--- config.mk ---
export PLATFORM = asap7
export DESIGN_NAME = register_file
export DESIGN_NICKNAME = d
export VERILOG_FILES = /design/src/rtl/register_file_pkg.sv /design/src/rtl/gprf_read_port.sv /design/src/rtl/register_file.sv
export SDC_FILE = /design/constraint.sdc
export NUM_CORES = 2
export LEC_CHECK = 0
export ABC_CLOCK_PERIOD_IN_PS = 310
export BUFFER_PORTS_ARGS = -buffer_cell BUFx2_ASAP7_75t_R
export CAP_MARGIN = 20
export CORE_MARGIN = 2
export CORE_UTILIZATION = 50
export CORNER = TC
export DETAILED_ROUTE_END_ITERATION = 16
export HOLD_SLACK_MARGIN = 5.0
export PLACE_DENSITY_LB_ADDON = 0.15
export RECOVER_POWER = 100
export SLEW_MARGIN = 25
export SYNTH_ARGS = -nofsm -noshare
export SYNTH_HDL_FRONTEND = slang
export SYNTH_SLANG_ARGS = --single-unit
export TNS_END_PERCENT = 20
--- constraint.sdc ---
# times in ps, capacitances in fF
create_clock -name clk -period 310 [get_ports clk]
set_input_delay 46.5 -clock clk [delete_from_list [all_inputs] [get_ports clk]]
set_output_delay 46.5 -clock clk [all_outputs]
set_load 3 [all_outputs]
--- src/rtl/register_file_pkg.sv ---
// Shared definitions for the general-purpose register file and the datapath.
package register_file_pkg;

    localparam int unsigned WORD_WIDTH     = 32;
    localparam int unsigned REG_ADDR_WIDTH = 5;
    localparam int unsigned NUM_REGS       = 2 ** REG_ADDR_WIDTH;
    localparam int unsigned REG_ZERO       = 0;

    typedef logic [REG_ADDR_WIDTH-1:0] reg_addr_t;
    typedef logic [WORD_WIDTH-1:0]     word_t;

    // True when the index names the hardwired zero register.
    function automatic logic is_zero_reg(input reg_addr_t idx);
        return idx == reg_addr_t'(REG_ZERO);
    endfunction

endpackage

--- src/rtl/gprf_read_port.sv ---
// Combinational read-port mux; index 0 always returns zero.
module gprf_read_port
    import register_file_pkg::*;
#(
    parameter int unsigned DATA_WIDTH = WORD_WIDTH,
    parameter int unsigned ADDR_WIDTH = REG_ADDR_WIDTH
) (
    input  logic [(2**ADDR_WIDTH)-1:0][DATA_WIDTH-1:0] regs,
    input  logic [ADDR_WIDTH-1:0]                      address,
    output logic [DATA_WIDTH-1:0]                      data
);

    // Select the addressed entry, forcing zero for the zero register.
    always_comb begin
        data = '0;
        if (address != '0) begin
            data = regs[address];
        end
    end

endmodule

--- src/rtl/register_file.sv ---
// 32 x 32 general-purpose register file: two combinational reads, one
// synchronous write, register 0 hardwired to zero.
module register_file
    import register_file_pkg::*;
#(
    parameter int unsigned DATA_WIDTH = WORD_WIDTH,
    parameter int unsigned ADDR_WIDTH = REG_ADDR_WIDTH
) (
    input  logic                  clk,
    input  logic                  rst,
    input  logic [ADDR_WIDTH-1:0] address_A,
    input  logic [ADDR_WIDTH-1:0] address_B,
    input  logic [ADDR_WIDTH-1:0] address_W,
    input  logic [DATA_WIDTH-1:0] write_data,
    input  logic                  write_enable,
    output logic [DATA_WIDTH-1:0] reg_A,
    output logic [DATA_WIDTH-1:0] reg_B
);

    localparam int unsigned Depth = 2 ** ADDR_WIDTH;

    // Register 0 has no storage; only entries 1..Depth-1 are flops.
    logic [DATA_WIDTH-1:0]                 regs_q [1:Depth-1];
    logic [Depth-1:0]                      wr_sel;
    logic [Depth-1:0][DATA_WIDTH-1:0]      regs_view;

    // One-hot write select; writes to register 0 are dropped here.
    always_comb begin
        wr_sel = '0;
        if (write_enable && (address_W != '0)) begin
            wr_sel[address_W] = 1'b1;
        end
    end

    // Storage: async clear has priority, so writes during reset are ignored.
    always_ff @(posedge clk or negedge rst) begin
        if (!rst) begin
            for (int i = 1; i < Depth; i++) begin
                regs_q[i] <= '0;
            end
        end else begin
            for (int i = 1; i < Depth; i++) begin
                if (wr_sel[i]) begin
                    regs_q[i] <= write_data;
                end
            end
        end
    end

    // Packed view of the file with a constant zero in slot 0.
    always_comb begin
        regs_view    = '0;
        for (int i = 1; i < Depth; i++) begin
            regs_view[i] = regs_q[i];
        end
    end

    gprf_read_port #(
        .DATA_WIDTH (DATA_WIDTH),
        .ADDR_WIDTH (ADDR_WIDTH)
    ) u_read_a (
        .regs    (regs_view),
        .address (address_A),
        .data    (reg_A)
    );

    gprf_read_port #(
        .DATA_WIDTH (DATA_WIDTH),
        .ADDR_WIDTH (ADDR_WIDTH)
    ) u_read_b (
        .regs    (regs_view),
        .address (address_B),
        .data    (reg_B)
    );

endmodule

# Word level (Yosys, flattened, before mapping)
# Cells that the tools add are included.
dict set report classes {
  mux 9
  reduce_logical 5
  n_lt_le_gt_ge 4
}
# cell n
set op_table {}
lappend op_table {{32-bit binary-select mux with 5-bit select} 2}
lappend op_table {{32-bit 2-to-1 mux} 5}
lappend op_table {{5-bit by 6-bit < comparator with 1-bit output, second input constant} 3}
lappend op_table {{5-bit nonzero test} 3}
lappend op_table {{1-bit demux with 5-bit select} 1}
lappend op_table {{5-bit by 1-bit greater-or-equal comparator with 1-bit output, second input constant} 1}
lappend op_table {{1-bit logical AND} 2}
lappend op_table {{1-bit 2-to-1 mux} 1}
dict set report word_totals {
  register_bits 992
  out_inout_bits 64
  wordCells 49
}

# Longest topological paths before layout
dict set report logic_depth {
  word_depth 5
  depth_mapped 9
}

# Hierarchy
# Synthesis repeated with hierarchy kept, for this count alone.
dict set report hier_totals {
  hier_cells 8366
  area_unflattened_um2 996.514
}
# module cells_per_inst area_per_inst_um2 instances
set modules_own_cells {}
lappend modules_own_cells {register_file 4358 639.275 1}
lappend modules_own_cells {gprf_read_port 2004 178.620 2}

# Least setup slack after synthesis
# OpenSTA, ideal clock, no wires.
dict set report synth_timing {
  path_kind {input port to output port}
  start {input port address_B[0]}
  end {output port reg_B[29]}
  slack_ps 15.2
  path_buffers 4
  stages 7
  arrival_ps 248.3
  t_required_ps 263.5
  path_cell_list {BUFx6f BUFx6f BUFx2 BUFx2 OA211x2 OR4x1 AO31x2}
}
dict set report synth_between {
  elab_chain_len 3
  elab_cells_between_ends 4
  classes_between {mux: 3; reduce/logical: 1}
}
# item line
set synth_lines {}
lappend synth_lines {{start, declared} register_file.sv:12} ;# input logic [ADDR_WIDTH-1:0] address_B,
lappend synth_lines {{32-bit binary-select mux with 5-bit select} gprf_read_port.sv:17} ;# data = regs[address];
lappend synth_lines {{32-bit 2-to-1 mux (implied by the code)} gprf_read_port.sv:17}
lappend synth_lines {{32-bit 2-to-1 mux (*)} gprf_read_port.sv:16} ;# if (address != '0) begin
lappend synth_lines {{end, declared} register_file.sv:17} ;# output logic [DATA_WIDTH-1:0] reg_B
# Mark *: on every way between the ends. The rest lies on a longest branch, timed or not. The select of a mux whose other input is x is not followed.

# Worst setup path after layout
dict set report layout_timing {
  start {register regs_q[468] in the netlist's numbering}
  end {output port reg_A[20]}
}
dict set report layout_between {
  elab_chain_len 3
}
# item line
set layout_lines {}
lappend layout_lines {{start, declared} register_file.sv:23} ;# logic [DATA_WIDTH-1:0] regs_q [1:Depth-1];
lappend layout_lines {{start signal, assigned by index} register_file.sv:44} ;# regs_q[i] <= write_data;
lappend layout_lines {{32-bit binary-select mux with 5-bit select} gprf_read_port.sv:17}
lappend layout_lines {{32-bit 2-to-1 mux (implied by the code)} gprf_read_port.sv:17}
lappend layout_lines {{32-bit 2-to-1 mux} gprf_read_port.sv:16}
lappend layout_lines {{end, declared} register_file.sv:16} ;# output logic [DATA_WIDTH-1:0] reg_A,
# Every way passes these cells. The select of a mux whose other input is x is not followed.

==> results by group <==
Drt
  – Drt drc: 0
  – Routed wire length: 27.5 mm
  – Pre-Repair DR Iteration Count: 5
  – Remaining antenna violation count: 0
  – Iter 0 DRT Violations: 2211
  – Via/cell ratio: 8.62
  – DR vias: 72160
  – Drt wl/cell: 3.28 um

Timing
  – Tightest Pin Transition: 400 ps
  – RSZ-0062 raised after global routing: true
  – Final Slew Violations: 74
  – Final Setup Violations: 97
  – Setup ws final: -95.2 ps
  – Peak Freq: 2.47 GHz
  – Final TNS setup: -5257 ps
  – Min cycle time layout: 405 ps
  – Fin. Hold Viols: 0
  – Relative slew slack: -25.0%
  – Layout Skew: 0 ps
  – Final worst path period share: 131%

Final layout
  – Ant diodes: 0
  – Top Registers: regs_q: 992 flops
  – Final net count: 7979
  – Fillers: 9710
  – Share of post-route cells with drive strength above 1: 26.5%
  – Max FFs per register: 992
  – Area delta synth->final: 10.9%
  – Register bank with the most flops: regs_q

Logic synthesis
  – Top_reg_cell synth: DFFASRHQNx1
  – Top cells by count, synth: 1184 x AO21x1, 992 x DFFASRHQNx1, 962 x NOR2x1
  – Ranking of synthesized cells by area: DFFASRHQNx1 40%, AO21x1 11%, OA211x2 9.6%, NOR2x1 9.1%, NAND2x1 7.3%
  – Ys Warns: 1
  – Share of the synthesized area in the top cell type: 40.4%
  – Synth Instances: 6843
  – FFs w/ async S/R, synth: 100%
  – Cell Area, Synth: 930 um^2
  – Distinct cells, synth: 29
  – Count leader, synth: AO21x1
  – Post-synthesis sequential element count: 992
  – Syn_area_per_cell: 0.136 um^2
  – Yosys top cell by area: DFFASRHQNx1
  – Part of the Yosys area used for sequential elements: 40.4%

Critical path
  – Reg-to-reg slack, setup: 163 ps
  – Reg2reg start: regs_q[84]
  – Worst setup SP type: register
  – Reg2Reg Depth: 3
  – Crit. End Element: output pin
  – Critical path type: register to output pin
  – Crit path arrival time: 359 ps
  – Worst EP required: 264 ps
  – FF-to-FF End: regs_q[84]
  – Maximum fanout along the worst path: 3

Power and ir drop
  – Worst vdd ir: 10.2 mV
  – P_sw: 4230 uW
  – Net Sw Frac: 32.0%
  – Seq pwr share: 42.2%
  – Comb pwr share: 31.1%
  – Clock share of power: 26.7%
  – Power per Cell Area: 12800 mW/mm^2
  – P_int: 9000 uW
  – LEAKAGE: 0.685 uW

Floorplanning
  – Top-level I/O count: 114
  – CORE AREA: 0.00185 mm^2
  – Initial Util: 50.3%
  – Site Rows: 159
  – Die area: 0.00222 mm^2
  – Die width: 47.1 um
  – Die height: 47.1 um

Placement
  – Place WS: -71.7 ps
  – Placer Congestion: 0.597
  – Detailed placer's ending HPWL: 18.9 mm
  – Port bufs: 113

Clock network
  – Number of CTS-inserted buffers: 56
  – H-tree Lvls: 2
  – Clock Latency Late Sink: 102 ps
  – CTS clk-pin slew, worst paths: 16 ps
  – Clock sink total: 992
  – Clock root buffer: BUFx16f
  – CTS max path bufs: 3
  – CTS tree: done

Worst hold path
  – Origin of the worst min-delay path: write_data[18]
  – Hold depth: 3
  – Hold EP: regs_q[978]
  – Hold Crit Class: primary input to register

Global routing
  – All-Layer GR Usage: 14.3%
  – Largest net degree at the start of global routing: 74
  – Number of global-route vias before repair: 60765
  – Overflow after GRT: 0
  – Wire length of the first global-routing pass: 39.0 mm

Flow run
  – Max cap viols: 0

Outcome
  – Status: finished, violations left
  – Failing checks: max-slew violations, negative setup slack
[layer usage]
layer / vias up / global-route usage, % / wire, um
M7: - / 0 / 0
M6: 0 / 0 / 5
M5: 4 / 1.87 / 537
M4: 355 / 4.53 / 4440
M3: 5936 / 28.8 / 13200
M2: 41233 / 34.8 / 9290
M1: 24632 / - / -
[area by class of cell]
cell class | instances | area, um^2 | share of cell area, %
flip-flops and latches | 992 | 376 | 36.5
inverters | 461 | 20.4 | 1.98
tie cells | 992 | 43.4 | 4.21
well taps | 398 | 11.6 | 1.13
clock buffers | 86 | 29.2 | 2.83
repair buffers | 764 | 78.4 | 7.61
clock inverters | 19 | 1.66 | 0.161
multi-input cells | 4662 | 471 | 45.6
[cell usage in the layout, fill, tap and decap left out, drive strengths merged]
master | netlist | final
AND4 | 7 | 7
NAND2 | 773 | 773
AND5 | 2 | 2
AOI221 | 64 | 64
INV | 461 | 480
AND2 | 148 | 148
OA221 | 64 | 64
NOR2 | 963 | 963
DFFASRHQN | 992 | 992
AND3 | 111 | 111
BUF | 727 | 850
OR4 | 128 | 128
OAI21 | 128 | 128
AO21 | 1184 | 1184
AO31 | 64 | 64
OA211 | 768 | 768
OR2 | 2 | 2
AOI211 | 64 | 64
OA21 | 192 | 192
TIEHI | 1 | 992
[worst max-delay path: stages, from the launching register on]
cell,delay (ps)
DFFASRHQNx1,78
NAND2x1,14
OA211x2,37
OA21x2,24
OR4x1,45
AO31x2,33
BUFx6f,25
[timing repair]
action                                 4_1_cts  5_1_grt
setup buffers                               14        8
endpoints found under the hold margin      827        0
hold buffers                                48        0
setup endpoints to repair                   64       64
pin swaps                                  111       29
resized for setup                          108       19
[cell families (layout without fill, tap and decap cells)]
group	after synthesis	count (layout)	synth area share, %
AO/OA/AOI/OAI	2528	2528	30.3
flip-flops	992	992	40.4
AND/OR/NAND/NOR	2134	2134	20.3
other	1	992	0.00470
buffers and inverters	1188	1330	8.92
[power groups by stage]
| stage | clock, uW | sequential, uW | combinational [uW] |
|---|---|---|---|
| 2_1_floorplan | 0 | 5540 | 3420 |
| 3_3_place_gp | 0 | 5640 | 3940 |
| 3_5_place_dp | 0 | 5640 | 3990 |
| 4_1_cts | 3540 | 5570 | 4080 |
| 5_1_grt | 3650 | 5630 | 4290 |
| 6_report | 3540 | 5580 | 4120 |
[metrics by stage]
step | std cells | hold WS (ps) | utilization [%] | cell area [um^2] | power [uW]
floorplan | 7834 | 25.3 | - | 973 | 8950
global placement | 8199 | 56.0 | 54.1 | 1000 | 9570
detailed placement | 8199 | 55.6 | 54.1 | 1000 | 9620
CTS | 8366 | 5.67 | 56.3 | 1040 | 13200
global route | 8374 | 13.4 | 55.8 | 1030 | 13600
finish | 8374 | 23.0 | 55.8 | 1030 | 13200
[how the worst max path moves through the flow]
stage               cells after the start         to  slack [ps]          from
CTS                                     6  reg_A[20]        -111   regs_q[468]
detailed placement                      9  reg_A[16]         -72  address_A[0]
global placement                        9  reg_A[16]         -72  address_A[0]
finish                                  6  reg_A[20]         -95   regs_q[468]
global route                            6  reg_A[20]        -106    regs_q[84]
floorplan                               7  reg_B[29]          15  address_B[0]
Note: power is estimated with default switching activity, not from simulation.
